File: src/rtl/board_fill_ctrl_pkg.sv
`default_nettype none
// ============================================================================
// Module : board_fill_ctrl_pkg
// Brief  : Shared fill-op, FSM-state and LFSR tap definitions.
// Rev    : 1.0  initial release
// ============================================================================
package board_fill_ctrl_pkg;

    localparam logic [1:0] FILL_CLEAR   = 2'd0;
    localparam logic [1:0] FILL_SET     = 2'd1;
    localparam logic [1:0] FILL_RANDOM  = 2'd2;
    localparam logic [1:0] FILL_PATTERN = 2'd3;

    localparam logic [1:0] ST_IDLE   = 2'd0;
    localparam logic [1:0] ST_FETCH  = 2'd1;
    localparam logic [1:0] ST_WRITE  = 2'd2;
    localparam logic [1:0] ST_FINISH = 2'd3;

    // x^16 + x^14 + x^13 + x^11 + 1 -> state bits 15, 13, 12, 10
    localparam logic [15:0] LFSR_TAPS = 16'hB400;

    function automatic logic lfsr_fb(input logic [15:0] s);
        return ^(s & LFSR_TAPS);
    endfunction

endpackage
`default_nettype wire

File: src/rtl/board_fill_ctrl_lfsr.sv
`default_nettype none
// ============================================================================
// Module : fill_lfsr
// Brief  : 16-bit Fibonacci LFSR, shifts left on advance, exposes low byte.
// Rev    : 1.0  initial release
// ============================================================================
module fill_lfsr
    import board_fill_ctrl_pkg::*;
#(
    parameter logic [15:0] SEED = 16'h0339
) (
    input  logic       clk,
    input  logic       rst,
    input  logic       adv,
    output logic [7:0] lfsr_lo
);

    logic [15:0] lfsr_q;
    logic [15:0] lfsr_d;

    always_comb begin
        lfsr_d = lfsr_q;
        if (adv) begin
            lfsr_d = {lfsr_q[14:0], lfsr_fb(lfsr_q)};
        end
    end

    always_ff @(posedge clk or negedge rst) begin
        if (!rst) begin
            lfsr_q <= SEED;
        end else begin
            lfsr_q <= lfsr_d;
        end
    end

    assign lfsr_lo = lfsr_q[7:0];

endmodule
`default_nettype wire

File: src/rtl/board_fill_ctrl.sv
`default_nettype none
// ============================================================================
// Module : board_fill_ctrl
// Brief  : Rectangular board fill (clear/set/random/pattern) over a
//          valid/ready write port, abortable mid-fill.
// Rev    : 1.0  initial release
// ============================================================================
module board_fill_ctrl
    import board_fill_ctrl_pkg::*;
#(
    parameter int unsigned MAP_W     = 8,
    parameter int unsigned MAP_H     = 8,
    parameter int unsigned ADDR_W    = 8,
    parameter logic [15:0] LFSR_SEED = 16'h0339
) (
    input  logic              clk,
    input  logic              rst,
    input  logic              start,
    input  logic [1:0]        op,
    input  logic [ADDR_W-1:0] x0,
    input  logic [ADDR_W-1:0] x1,
    input  logic [ADDR_W-1:0] y0,
    input  logic [ADDR_W-1:0] y1,
    input  logic [7:0]        density,
    input  logic              abort,
    output logic [ADDR_W-1:0] pat_row,
    output logic [ADDR_W-1:0] pat_col,
    input  logic              pat_data,
    output logic              wr_valid,
    input  logic              wr_ready,
    output logic [ADDR_W-1:0] wr_row,
    output logic [ADDR_W-1:0] wr_col,
    output logic              wr_data,
    output logic              busy,
    output logic              done,
    output logic              aborted,
    output logic              err
);

    logic [1:0]        state_q, state_d;
    logic [1:0]        op_q, op_d;
    logic [ADDR_W-1:0] x0_q, x0_d, x1_q, x1_d, y1_q, y1_d;
    logic [ADDR_W-1:0] row_q, row_d, col_q, col_d;
    logic [7:0]        dens_q, dens_d;
    logic              first_q, first_d;
    logic              pat_q, pat_d;
    logic              err_q, err_d;
    logic              aborted_q, aborted_d;

    logic              accept;
    logic              last_cell;
    logic              legal;
    logic              lfsr_adv;
    logic [7:0]        lfsr_lo;

    assign accept    = (state_q == ST_WRITE) && wr_ready;
    assign last_cell = (row_q == y1_q) && (col_q == x1_q);
    assign legal     = (x0 <= x1) && (32'(x1) < MAP_W) &&
                       (y0 <= y1) && (32'(y1) < MAP_H);
    assign lfsr_adv  = accept && (op_q == FILL_RANDOM);

    fill_lfsr #(.SEED(LFSR_SEED)) u_lfsr (
        .clk     (clk),
        .rst     (rst),
        .adv     (lfsr_adv),
        .lfsr_lo (lfsr_lo)
    );

    always_ff @(posedge clk or negedge rst) begin
        if (!rst) begin
            state_q   <= ST_IDLE;
            op_q      <= FILL_CLEAR;
            x0_q      <= '0;
            x1_q      <= '0;
            y1_q      <= '0;
            row_q     <= '0;
            col_q     <= '0;
            dens_q    <= '0;
            first_q   <= 1'b0;
            pat_q     <= 1'b0;
            err_q     <= 1'b0;
            aborted_q <= 1'b0;
        end else begin
            state_q   <= state_d;
            op_q      <= op_d;
            x0_q      <= x0_d;
            x1_q      <= x1_d;
            y1_q      <= y1_d;
            row_q     <= row_d;
            col_q     <= col_d;
            dens_q    <= dens_d;
            first_q   <= first_d;
            pat_q     <= pat_d;
            err_q     <= err_d;
            aborted_q <= aborted_d;
        end
    end

    always_comb begin
        state_d = state_q;
        case (state_q)
            ST_IDLE: begin
                if (start && legal) begin
                    state_d = (op == FILL_PATTERN) ? ST_FETCH : ST_WRITE;
                end
            end
            ST_FETCH: begin
                state_d = abort ? ST_IDLE : ST_WRITE;
            end
            ST_WRITE: begin
                if (abort) begin
                    state_d = ST_IDLE;
                end else if (accept) begin
                    if (last_cell) begin
                        state_d = ST_FINISH;
                    end else if (op_q == FILL_PATTERN) begin
                        state_d = ST_FETCH;
                    end
                end
            end
            default: state_d = ST_IDLE;
        endcase
    end

    always_comb begin
        op_d      = op_q;
        x0_d      = x0_q;
        x1_d      = x1_q;
        y1_d      = y1_q;
        row_d     = row_q;
        col_d     = col_q;
        dens_d    = dens_q;
        first_d   = first_q;
        pat_d     = pat_q;
        err_d     = 1'b0;
        aborted_d = 1'b0;
        case (state_q)
            ST_IDLE: begin
                if (start) begin
                    if (legal) begin
                        op_d    = op;
                        x0_d    = x0;
                        x1_d    = x1;
                        y1_d    = y1;
                        dens_d  = density;
                        row_d   = y0;
                        col_d   = x0;
                        first_d = 1'b0;
                    end else begin
                        err_d = 1'b1;
                    end
                end
            end
            ST_FETCH: begin
                first_d   = 1'b1;
                aborted_d = abort;
            end
            ST_WRITE: begin
                aborted_d = abort;
                // ROM bit is only valid in the first WRITE cycle; hold it across stalls
                if (first_q) begin
                    first_d = 1'b0;
                    pat_d   = pat_data;
                end
                if (accept) begin
                    if (col_q == x1_q) begin
                        col_d = x0_q;
                        row_d = row_q + ADDR_W'(1);
                    end else begin
                        col_d = col_q + ADDR_W'(1);
                    end
                end
            end
            default: ;
        endcase
    end

    always_comb begin
        wr_valid = (state_q == ST_WRITE);
        busy     = (state_q != ST_IDLE);
        done     = (state_q == ST_FINISH);
        aborted  = aborted_q;
        err      = err_q;
        wr_row   = row_q;
        wr_col   = col_q;
        pat_row  = (state_q == ST_FETCH) ? row_q : '0;
        pat_col  = (state_q == ST_FETCH) ? col_q : '0;
        wr_data  = 1'b0;
        if (state_q == ST_WRITE) begin
            case (op_q)
                FILL_SET:     wr_data = 1'b1;
                FILL_RANDOM:  wr_data = (lfsr_lo < dens_q);
                FILL_PATTERN: wr_data = first_q ? pat_data : pat_q;
                default:      wr_data = 1'b0;
            endcase
        end
    end

endmodule
`default_nettype wire
File: config.mk
export PLATFORM = asap7
export DESIGN_NAME = board_fill_ctrl
export DESIGN_NICKNAME = d
export VERILOG_FILES = /design/src/rtl/board_fill_ctrl_pkg.sv /design/src/rtl/board_fill_ctrl_lfsr.sv /design/src/rtl/board_fill_ctrl.sv
export SDC_FILE = /design/constraint.sdc
export NUM_CORES = 1
export LEC_CHECK = 0
export ABC_CLOCK_PERIOD_IN_PS = 311
export CORE_MARGIN = 1
export CORE_UTILIZATION = 45
export CORNER = BC
export DETAILED_ROUTE_END_ITERATION = 8
export DONT_BUFFER_PORTS = 1
export HOLD_SLACK_MARGIN = 2.0
export SLEW_MARGIN = 20
export SYNTH_ARGS = -nofsm -noshare
export SYNTH_HDL_FRONTEND = slang
export SYNTH_HIERARCHICAL = 1
export SYNTH_MINIMUM_KEEP_SIZE = 0
export SYNTH_SLANG_ARGS = --single-unit
File: constraint.sdc
# times in ps, capacitances in fF
create_clock -name clk -period 311 [get_ports clk]
set_input_delay 62.2 -clock clk [delete_from_list [all_inputs] [get_ports clk]]
set_output_delay 62.2 -clock clk [all_outputs]
set_load 10 [all_outputs]
# ---- Yosys cells after proc, flatten, opt, wreduce, memory -nomap -nowiden
# Cells that the tools add are included.
dict set report op_classes {
  mux 30
  addsub 2
  n_lt_le_gt_ge 5
  n_eq_ne 16
  reduce_logical 18
}
# operator n
set ops {}
lappend ops {{$mux W8} 10}
lappend ops {{$pmux W8 S2} 2}
lappend ops {{$add A8 B1 Y8 const B} 2}
lappend ops {{$eq A8 B8 Y1} 2}
lappend ops {{$le A8 B8 Y1} 2}
lappend ops {{$lt A8 B4 Y1 const B} 2}
lappend ops {{$reduce_xor A16 Y1} 1}
lappend ops {{$mux W2} 7}
lappend ops {{$eq A2 B2 Y1 const B} 5}
lappend ops {{$reduce_and A3 Y1} 3}
lappend ops {{$lt A8 B8 Y1} 1}
lappend ops {{$mux W1} 8}
lappend ops {{$logic_and A1 B1 Y1} 7}
lappend ops {{$ne A2 B2 Y1 const B} 3}
lappend ops {{$pmux W1 S3} 2}
lappend ops {{$pmux W2 S3} 1}
lappend ops {{$reduce_and A5 Y1} 1}
lappend ops {{$eq A2 B1 Y1 const B} 2}
lappend ops {{$ne A2 B1 Y1 const B} 2}
lappend ops {{$ne A4 B2 Y1 const B} 1}
lappend ops {{$reduce_and A4 Y1} 1}
lappend ops {{$reduce_bool A2 Y1} 2}
lappend ops {{$ne A3 B2 Y1 const B} 1}
lappend ops {{$reduce_bool A3 Y1} 1}
lappend ops {{2 further kinds} 2}
dict set report totals {
  reg_bits 72
  input_bits 48
}

# ---- Logic depth before layout (Yosys ltp)
# Gate-level depths: netlist (run 1).
dict set report logic_depth {
  ltp_word 7
  depth_mapped 9
  ltp_nobuf 8
}

# ---- Cells and area by module
# The synthesis (run 1) kept the hierarchy.
# module area_per_inst_um2 cells_per_inst instances
set by_module_without_submodules {}
lappend by_module_without_submodules {board_fill_ctrl 56.658 410 1}
lappend by_module_without_submodules {fill_lfsr 11.066 73 1}

# ---- Worst setup path after synthesis (run 1)
# OpenSTA, ideal clock, no wires.
dict set report synth_timing {
  path_type {register to output}
  from {reg u_lfsr.lfsr_q[0]}
  to {out wr_data}
  arrival_ps 219.2
  t_required_ps 248.8
  setup_slack_ps 29.6
  path_stages_with_launch 10
  cell_sequence {DFFASRHQNx1 > INVx1 > BUFx2 > OR2x2 > MAJx2 > MAJx2 > MAJx2 > MAJx2 > AO21x1 > AOI221x1}
}
dict set report synth_via {
  elab_chain_len 3
}
# item line
set synth_lines {}
lappend synth_lines {{from (decl)} board_fill_ctrl_lfsr.sv:18} ;# logic [15:0] lfsr_q;
lappend synth_lines {{from (signal assigned)} board_fill_ctrl_lfsr.sv:32} ;# lfsr_q <= lfsr_d;
lappend synth_lines {{$lt A8 B8 Y1} board_fill_ctrl.sv:192} ;# FILL_RANDOM: wr_data = (lfsr_lo < dens_q);
lappend synth_lines {{$pmux W1 S3} board_fill_ctrl.sv:190} ;# case (op_q)
lappend synth_lines {{$mux W1} board_fill_ctrl.sv:189} ;# if (state_q == ST_WRITE) begin
lappend synth_lines {{to (decl)} board_fill_ctrl.sv:33} ;# output logic wr_data,
# Every way passes these cells.

# ---- Worst setup path after layout (run 1)
# Same ends and word-level chain as after synthesis.

==> results.md, run 1 <==
* Die height at 14.27 microns
* Initial core utilization at 0.4567
* Routed wire length at 1385 microns
* Overflow after GRT at 0
* Synth area leader: DFFASRHQNx1
* Util after Layout at 0.5004
* Max-cap violations at 0
* Compound-gate portion of the synthesized area at 0.2202
* IO Pins at 86
* Worst path arrival time at 247 ps
* Clock buffer depth at 2
* CTS buffer count at 9
* Setup Viol. Count Final at 0
* Count leader, synth: DFFASRHQNx1
* Ys flop type: DFFASRHQNx1
* Grt peak-use layer: M2
* CP max-delay cell: DFFASRHQNx1
* Die extent in x at 14.27 microns
* Synthesis Warnings at 33
* LEAKAGE at 44.35 nW
* Syn Inst Count at 483
* Max-slew violations at 0
* M3 Use GR at 0.1578
* Footprint of the multi-input gates at 34.99 sq um
* Final setup TNS at 0 ps
* Largest net degree at the start of global routing at 73
* First-pass GRT wire length at 2154 microns
* Fillcell total at 788
* Worst Tran Pin Value at 119.0 ps
* Residual DRC count at 0
* Worst setup path class: register to output pin
* Number of port buffers at 0
* CP cell instances: INVx1, OR2x2, MAJx2, MAJx2, MAJx2, MAJx2, AO21x1, AOI221x1, BUFx3
* Worst relative slew slack at 0.6282
* FF/Latch Area at 27.29 sq um
* Final hold vios at 0
* Hold path start: abort
* Reg2reg start: state_q[1]
* Number of core rows at 45
* GRT Util Overall at 0.08275
* Post-Syn Area at 67.72 sq um
* Final clock skew at 2.950 ps
* WP data required at 249 ps
* Pre-CTS WS at 46.13 ps
* Layout cell share with drive strength beyond 1 at 0.2554
* CP endpoint kind: output pin
* Total power draw at 0.6242 mW
* Seq/Total Area, Yosys at 0.4030
* M4 usage in global routing at 0.02887
* CTS Sinks at 72
* # H-tree levels at 3
* DRT antenna net count at 0
* CORE AREA at 148.3 sq um
* Seq cells post-synth at 72
* Vias per Instance at 7.065
* Ys async rst share at 1.000
* Placer congestion estimate at 0.5690
* Minimum clock period at 309.5 ps
* Post-synth top area share at 0.4030
* Most common cell on crit path: MAJx2
* Main combinational cell family by area after synthesis: compound AO/OA/AOI/OAI gates
* RSZ-0062 raised after global routing: true
* M2 global-route usage at 0.1827
* Worst hold path class: primary input to register
* Vias in the first global route at 4177
* DR WL/cell at 2.157 microns
* Total number of vias at 4536
* Syn Area/Cell at 0.1402 sq um
* Status: finished, final reports clean
* CP startpoint: u_lfsr/lfsr_q[0]
* Post-synth top cells: DFFASRHQNx1 (72), INVx1 (57), AO21x1 (36), AND3x1 (34), AOI21x1 (32)
* Reg clk slew, reported paths at 18 ps
* Fin nets at 595
* CTS tree: built
* WHS at 13.38 ps
* CP peak stage delay at 45 ps
* Die ar. at 203.5 sq um
* Area contributors post-synth: DFFASRHQNx1 (40%), XNOR2x2 (7.3%), AOI21x1 (5.5%), AO21x1 (4.7%), AND3x1 (4.4%)
* Root Buffer: BUFx4
* Worst VDD drop at 2.200 mV
* Crit start category: register
* Adder-Cell Fraction of Synth Area at 0.01163
* Final period util at 0.9951
* Fmax at 3.231 GHz
* Worst skew pair latency at 47 ps
* HPWL Detailed at 1047 microns
* Starting DRT DRC Count at 111
* Simple-gate share of the synthesized area at 0.1871
* Netlist cell types at 43
* Setup ws final at 1.513 ps
* Pwr Density at 8413 mW/mm^2
* N_diodes at 0
* Area Overhead vs Synth at 9.559%
* Post-synthesis xor/xnor area fraction at 0.09774
* Total iterations of the first detailed-routing run at 4
* Crit path max fanout at 2
kinds of logic (layout without fill, tap and decap cells):
group / after synthesis / in the layout
xor gates and xnor gates: 41 / 41
and+or+nand+nor: 137 / 137
buffers and inverters: 93 / 92
DFF: 72 / 72
adders and majority gates: 6 / 6
other: 2 / 72
AOI/OAI and AO/OA: 132 / 132
power by group:
part | switching (mW) | internal, mW
combinational | 0.0401 | 0.0329
sequential | 0.00482 | 0.272
clock | 0.129 | 0.146
total | 0.173 | 0.451
area by class of cell:
type	instances	share of cell area
Clock buffer	13	0.02338
Clock inverter	3	0.003341
Inverter	60	0.03596
Multi-Input combinational cell	316	0.4716
Sequential cell	72	0.3679
Tap cell	90	0.03537
Tie cell	72	0.04244
Timing Repair Buffer	16	0.02004
repair_timing:
item                       4_1_cts  5_1_grt
setup buffers                    1        0
cloned                           0        0
hold buffers                     1        0
hold endpoints to repair        72        0
setup endpoints to repair        1        1
pin swaps                        0        1
routing by layer:
layer	up-vias	share of wire	wire [microns]
M5	0	0.058	80
M3	285	0.47	656
M6	0	0	0
M7	-	0	0
M1	1686	-	-
M2	2499	0.37	516
M4	66	0.095	132
sequential cells by signal, summed over array words and instances (netlist names):
| name | count |
|---|---|
| y1_q | 8 |
| dens_q | 8 |
| aborted | 1 |
| pat_q | 1 |
| u_lfsr/lfsr_q | 16 |
| first_q | 1 |
| wr_row | 8 |
| err | 1 |
| x1_q | 8 |
| state_q | 2 |
| op_q | 2 |
| x0_q | 8 |
| wr_col | 8 |
placed cells by master (no fill, tap or decap), types with 3 or more instances in the layout:
cell	instances
BUFx8	3
NAND2x1	23
OR3x1	14
OR4x1	9
AOI21x1	32
AND4x1	10
AND3x1	34
NOR3x1	3
OA211x2	16
INVx1	57
XNOR2x2	31
INVx2	3
AO21x1	36
OR2x2	4
BUFx4	9
NOR2x1	22
TIEHIx1	72
XOR2x2	7
AND2x2	14
OA21x2	19
AO221x1	5
OA22x2	3
DFFASRHQNx1	72
AO22x1	3
MAJx2	6
BUFx3	15
OAI21x1	7
worst max-delay path, delay by kind of cell (launching register included):
family,cells,cell delay [ps]
adders and majority gates,4,78
AOI/OAI and AO/OA,2,27
and+or+nand+nor,1,17
DFF,1,45
buffers and inverters,2,32
final timing paths:
| check | to | slack, ps | cells past startpoint |
|---|---|---|---|
| min reg2reg | u_lfsr/lfsr_q[9] | 39 | 1 |
| min | aborted | 13 | 1 |
| max in group asynchronous | u_lfsr/lfsr_q[0] | 235 | 1 |
| max reg2reg | wr_row[6] | 49 | 8 |
| min in group asynchronous | u_lfsr/lfsr_q[10] | 19 | 1 |
| max | wr_data | 2 | 9 |
metrics by stage:
stage          instances  area [sq um]
2_1_floorplan        553         70.79
4_1_cts              642         74.20
5_1_grt              642         74.20
3_3_place_gp         624         71.95
3_5_place_dp         624         71.95
6_report             642         74.20
Power figures use the tool's default switching activity.
==> run 2: changes to the inputs <==
- CORE_UTILIZATION: 45 -> 40
==> run 2 against run 1 <==
Hold slack got worse by 0.39 ps. Register-to-register slack improved by 11 ps. Highest routed layer unchanged. Final cell count increased by 0.62%. Wire length increased by 4.3%. Total power increased by 1.1%. Clock power increased by 2%. Flip-flop and latch count unchanged.
==> results.md, run 2 (same netlist as run 1, synthesis figures left out) <==
* Minimum clock period at 307.6 ps
* Worst path arrival time at 245 ps
* N_diodes at 0
* Reg clk slew, reported paths at 16 ps
* Sequential power share at 0.439
* Hold path endpoint: aborted
* CTS tree: built
* Placer congestion estimate at 0.5734
* WP data required at 249 ps
* IO Pins at 86
* Total iterations of the first detailed-routing run at 4
* CTS buffer count at 9
* P_int at 0.4575 mW
* Net Sw Power at 0.1733 mW
* Most frequent cells in the layout: DFFASRHQNx1 (72), TIEHIx1 (72), INVx1 (57)
* Area Overhead vs Synth at 9.710%
* Max-cap violations at 0
* HPWL Detailed at 1069 microns
* Hold Crit Depth at 1
* Non-Filler Instances at 646
* Max-slew violations at 0
* Total number of vias at 4648
* Final setup TNS at 0 ps
* Final period util at 0.9889
* Crit path max fanout at 2
* Routed wire length at 1444 microns
* # H-tree levels at 3
* Clock buffer depth at 2
* Overflow after GRT at 0
* DR WL/cell at 2.235 microns
* Largest register by flop count: u_lfsr/lfsr_q
* Pre-CTS WS at 42.25 ps
* FF-to-FF path depth at 5
* Crit start category: register
* Root Buffer: BUFx4
* Fin nets at 595
* R2R Setup Slk at 60 ps
* # placed instances at 627
* Vias per Instance at 7.195
* Worst hold path class: primary input to register
* CORE AREA at 164.5 sq um
* LEAKAGE at 44.34 nW
* Setup ws final at 3.447 ps
* Vias in the first global route at 4293
* Largest register FFs at 16
* Worst relative slew slack at 0.5142
* Worst setup path class: register to output pin
* Residual DRC count at 0
* Initial core utilization at 0.4118
* Worst skew pair latency at 48 ps
* Largest net degree at the start of global routing at 47
* Die height at 15.01 microns
* Fmax at 3.251 GHz
* Combinational power share at 0.116
* Number of core rows at 47
* Hold path start: abort
* Final hold vios at 0
* DRT antenna net count at 0
* Worst Tran Pin Value at 155.5 ps
* Die ar. at 225.3 sq um
* GRT Util Overall at 0.07839
* CTS Sinks at 72
* Layout cell share with drive strength beyond 1 at 0.2554
* Status: finished, final reports clean
* Worst reg2reg path endpoint: wr_row[0]
* Starting DRT DRC Count at 107
* Net Sw Frac at 0.2747
* Setup Viol. Count Final at 0
* Clk network pwr share at 0.445
* Number of port buffers at 0
* Final clock skew at 2.909 ps
* First-pass GRT wire length at 2241 microns
* Worst VDD drop at 2.037 mV
* CP endpoint kind: output pin
* RSZ-0062 raised after global routing: true
* Pwr Density at 8491 mW/mm^2
* Total power draw at 0.6309 mW
* Reg2reg start: state_q[1]
* Die extent in x at 15.01 microns
[run 2: changes by cell type in the layout (fill, tap and decap cells not counted)]
cell	delta
INVx3	+1
BUFx3	-2
BUFx6f	+1
INVx4	-1
BUFx2	+2
BUFx8	-2
BUFx12	+1
[run 2: through the flow]
| stage | hold WS (ps) | util | cell area, sq um |
|---|---|---|---|
| 2_1_floorplan | 36.41 | - | 70.79 |
| 3_3_place_gp | 38.41 | 0.4380 | 72.04 |
| 3_5_place_dp | 39.57 | 0.4380 | 72.04 |
| 4_1_cts | 11.38 | 0.4518 | 74.30 |
| 5_1_grt | 8.896 | 0.4518 | 74.30 |
| 6_report | 12.99 | 0.4518 | 74.30 |
[run 2: area by class of cell]
cell class                 count  area [sq um]
multi-input combinational    316         34.99
sequential                    72         27.29
clock inverter                 3        0.2333
clock buffer                  13         1.793
tap                           94         2.741
fill                         895         90.16
timing repair buffer          16         1.429
tie                           72         3.149
inverter                      60         2.668
[run 2: power groups by stage]
| stage | combinational (mW) | sequential, mW | clock [mW] |
|---|---|---|---|
| detailed placement | 0.0651 | 0.284 | 0 |
| floorplan | 0.0624 | 0.283 | 0 |
| finish | 0.0731 | 0.277 | 0.281 |
| global route | 0.0767 | 0.277 | 0.295 |
| CTS | 0.0729 | 0.277 | 0.285 |
| global placement | 0.0647 | 0.284 | 0 |
[run 2: what timing repair did]
action | CTS | global route
setup buffers | 1 | 0
setup endpoints to repair | 1 | 1
endpoints found under the hold margin | 46 | 0
gates resized for setup | 0 | 0
hold buffers | 2 | 0
[run 2: how the worst max path moves through the flow]
| stage | start | endpoint | slack, ps | depth (start not counted) |
|---|---|---|---|---|
| 6_report | u_lfsr/lfsr_q[0] | wr_data | 3 | 9 |
| 5_1_grt | u_lfsr/lfsr_q[0] | wr_data | -7 | 9 |
| 4_1_cts | u_lfsr/lfsr_q[0] | wr_data | 0.7 | 9 |
| 3_5_place_dp | y0[2] | op_q[1] | 42 | 8 |
| 2_1_floorplan | u_lfsr/lfsr_q[0] | wr_data | 30 | 9 |
| 3_3_place_gp | y1[4] | wr_col[2] | 43 | 7 |
[run 2: routing by layer]
layer / GRT usage / wire, microns
M2: 0.1701 / 538
M3: 0.1530 / 698
M4: 0.03497 / 149
M5: 0.02751 / 57
M6: 0 / 0
M7: 0 / 0
[run 2: critical path, stage by stage (launching register included)]
cell and delay [ps]:
DFFASRHQNx1 45, INVx1 7, OR2x2 17, MAJx2 20
MAJx2 20, MAJx2 20, MAJx2 19, AO21x1 15
AOI221x1 11, BUFx3 24
==> run 3: changes to the inputs <==
- ABC_AREA: unset -> 0
- CORE_UTILIZATION: 40 -> 50
- PLACE_DENSITY: unset -> 0.68
==> run 3 against run 2 <==
Wire length is 2.6% lower. Via count is 0.80% higher. Largest cell class unchanged. Non-clock buffer count is 1 higher. Combinational power hardly changed. Sequential power is essentially flat. Critical path type unchanged. Global-route usage up 1.6 points.
==> results.md, run 3 (same netlist as run 1, synthesis figures left out) <==
* RSZ-0062 raised after global routing: true
* Layout cell share with drive strength beyond 1 at 0.2568
* Largest net degree at the start of global routing at 47
* Crit path max fanout at 2
* Max-cap violations at 0
* Die ar. at 186.0 sq um
* Net Sw Frac at 0.3195
* Total power draw at 0.5726 mW
* CORE AREA at 131.7 sq um
* Worst VDD drop at 3.239 mV
* GRT Util Overall at 0.09477
* Die extent in x at 13.64 microns
* Fmax at 3.225 GHz
* Net Sw Power at 0.1829 mW
* DRT antenna net count at 0
* CTS buffer count at 9
* Max-slew violations at 0
* Worst relative slew slack at 0.5103
* Sequential power share at 0.482
* Root Buffer: BUFx4
* Fin nets at 596
* N_diodes at 0
* CTS Sinks at 72
* Largest register FFs at 16
* Area Overhead vs Synth at 8.655%
* Clk network pwr share at 0.390
* Combinational power share at 0.128
* LEAKAGE at 43.99 nW
* Final clock skew at 3.830 ps
* Vias per Instance at 7.355
* Most frequent cells in the layout: DFFASRHQNx1 (72), TIEHIx1 (72), INVx1 (57)
* IO Pins at 86
* Worst Tran Pin Value at 156.7 ps
* Total number of vias at 4685
* Minimum clock period at 310.0 ps
* Worst path arrival time at 248 ps
* P_int at 0.3896 mW
* Crit start category: register
* Reg clk slew, reported paths at 20 ps
* Final hold vios at 0
* Total iterations of the first detailed-routing run at 4
* Vias in the first global route at 4384
* CP max-delay cell: DFFASRHQNx1
* CP peak stage delay at 45 ps
* # placed instances at 618
* Number of core rows at 42
* Residual DRC count at 0
* Worst hold path class: primary input to register
* Routed wire length at 1406 microns
* Setup Viol. Count Final at 0
* Die height at 13.64 microns
* First-pass GRT wire length at 2189 microns
* Initial core utilization at 0.5144
* Final period util at 0.9969
* CP endpoint kind: output pin
* CP cell instances: INVx1, OR2x2, MAJx2, MAJx2, MAJx2, MAJx2, AO21x1, AOI221x1, BUFx3
* Starting DRT DRC Count at 161
* Clock buffer depth at 2
* PostCTS Resize Cnt at 0
* HPWL Detailed at 1039 microns
* DR WL/cell at 2.207 microns
* Placer congestion estimate at 0.5782
* Worst skew pair latency at 49 ps
* Largest register by flop count: u_lfsr/lfsr_q
* # H-tree levels at 3
* Most common cell on crit path: MAJx2
* WP data required at 249 ps
* Status: finished, final reports clean
* Non-Filler Instances at 637
* CTS tree: built
* Pwr Density at 7781 mW/mm^2
* Worst setup path class: register to output pin
* Number of port buffers at 0
* Overflow after GRT at 0
[run 3: area by class of cell]
| class | instances | area, sq um |
|---|---|---|
| Fill cell | 727 | 58.07 |
| Multi-Input combinational cell | 316 | 34.99 |
| Sequential cell | 72 | 27.29 |
| Tie cell | 72 | 3.149 |
| Inverter | 60 | 2.668 |
| Tap cell | 84 | 2.449 |
| Timing Repair Buffer | 17 | 1.516 |
| Clock buffer | 10 | 0.9914 |
| Clock inverter | 6 | 0.5249 |
[run 3: final timing paths]
check,from,slack [ps],endpoint,cells after the start
max,u_lfsr/lfsr_q[0],1,wr_data,9
min,abort,10,aborted,1
max reg2reg,state_q[1],65,wr_row[0],5
min reg2reg,u_lfsr/lfsr_q[9],40,u_lfsr/lfsr_q[9],1
max in group asynchronous,rst,235,u_lfsr/lfsr_q[0],1
min in group asynchronous,rst,29,state_q[0],1
[run 3: power by group through the flow]
stage	Clock (mW)	Sequential [mW]	Combinational (mW)
2_1_floorplan	0	0.283	0.0624
3_3_place_gp	0	0.284	0.0643
3_5_place_dp	0	0.284	0.0649
4_1_cts	0.226	0.276	0.0728
5_1_grt	0.237	0.276	0.0767
6_report	0.223	0.276	0.0733
[run 3: timing repair]
| item | 4_1_cts | 5_1_grt |
|---|---|---|
| setup buffers | 1 | 0 |
| endpoints found under the setup margin | 1 | 1 |
| hold endpoints to repair | 46 | 0 |
| hold buffers | 2 | 0 |
[run 3: critical path, delay by kind of cell, from the launching register on]
family | cells | cell delay [ps]
compound gates | 2 | 27
fa+ha+maj | 4 | 79
buf+inv | 2 | 30
flops | 1 | 45
simple gates | 1 | 17
[run 3: through the flow]
stage | hold slack (ps) | utilization | area [sq um] | setup WS (ps) | TNS [ps]
CTS | 9.442 | 0.5589 | 73.59 | 1.125 | 0
detailed placement | 39.26 | 0.5456 | 71.84 | 46.45 | 0
global placement | 38.96 | 0.5456 | 71.84 | 49.72 | 0
floorplan | 36.41 | - | 70.79 | 29.60 | 0
finish | 9.810 | 0.5589 | 73.59 | 0.9542 | 0
global route | 6.164 | 0.5589 | 73.59 | -6.640 | -6.640
[run 3: routing by layer]
metal	global-route usage	wire, microns	vias to the layer above
M4	0.03652	176	63
M2	0.2154	490	2595
M5	0.03359	69	2
M7	0	0	-
M1	-	-	1689
M3	0.1814	671	336
M6	0	0	0
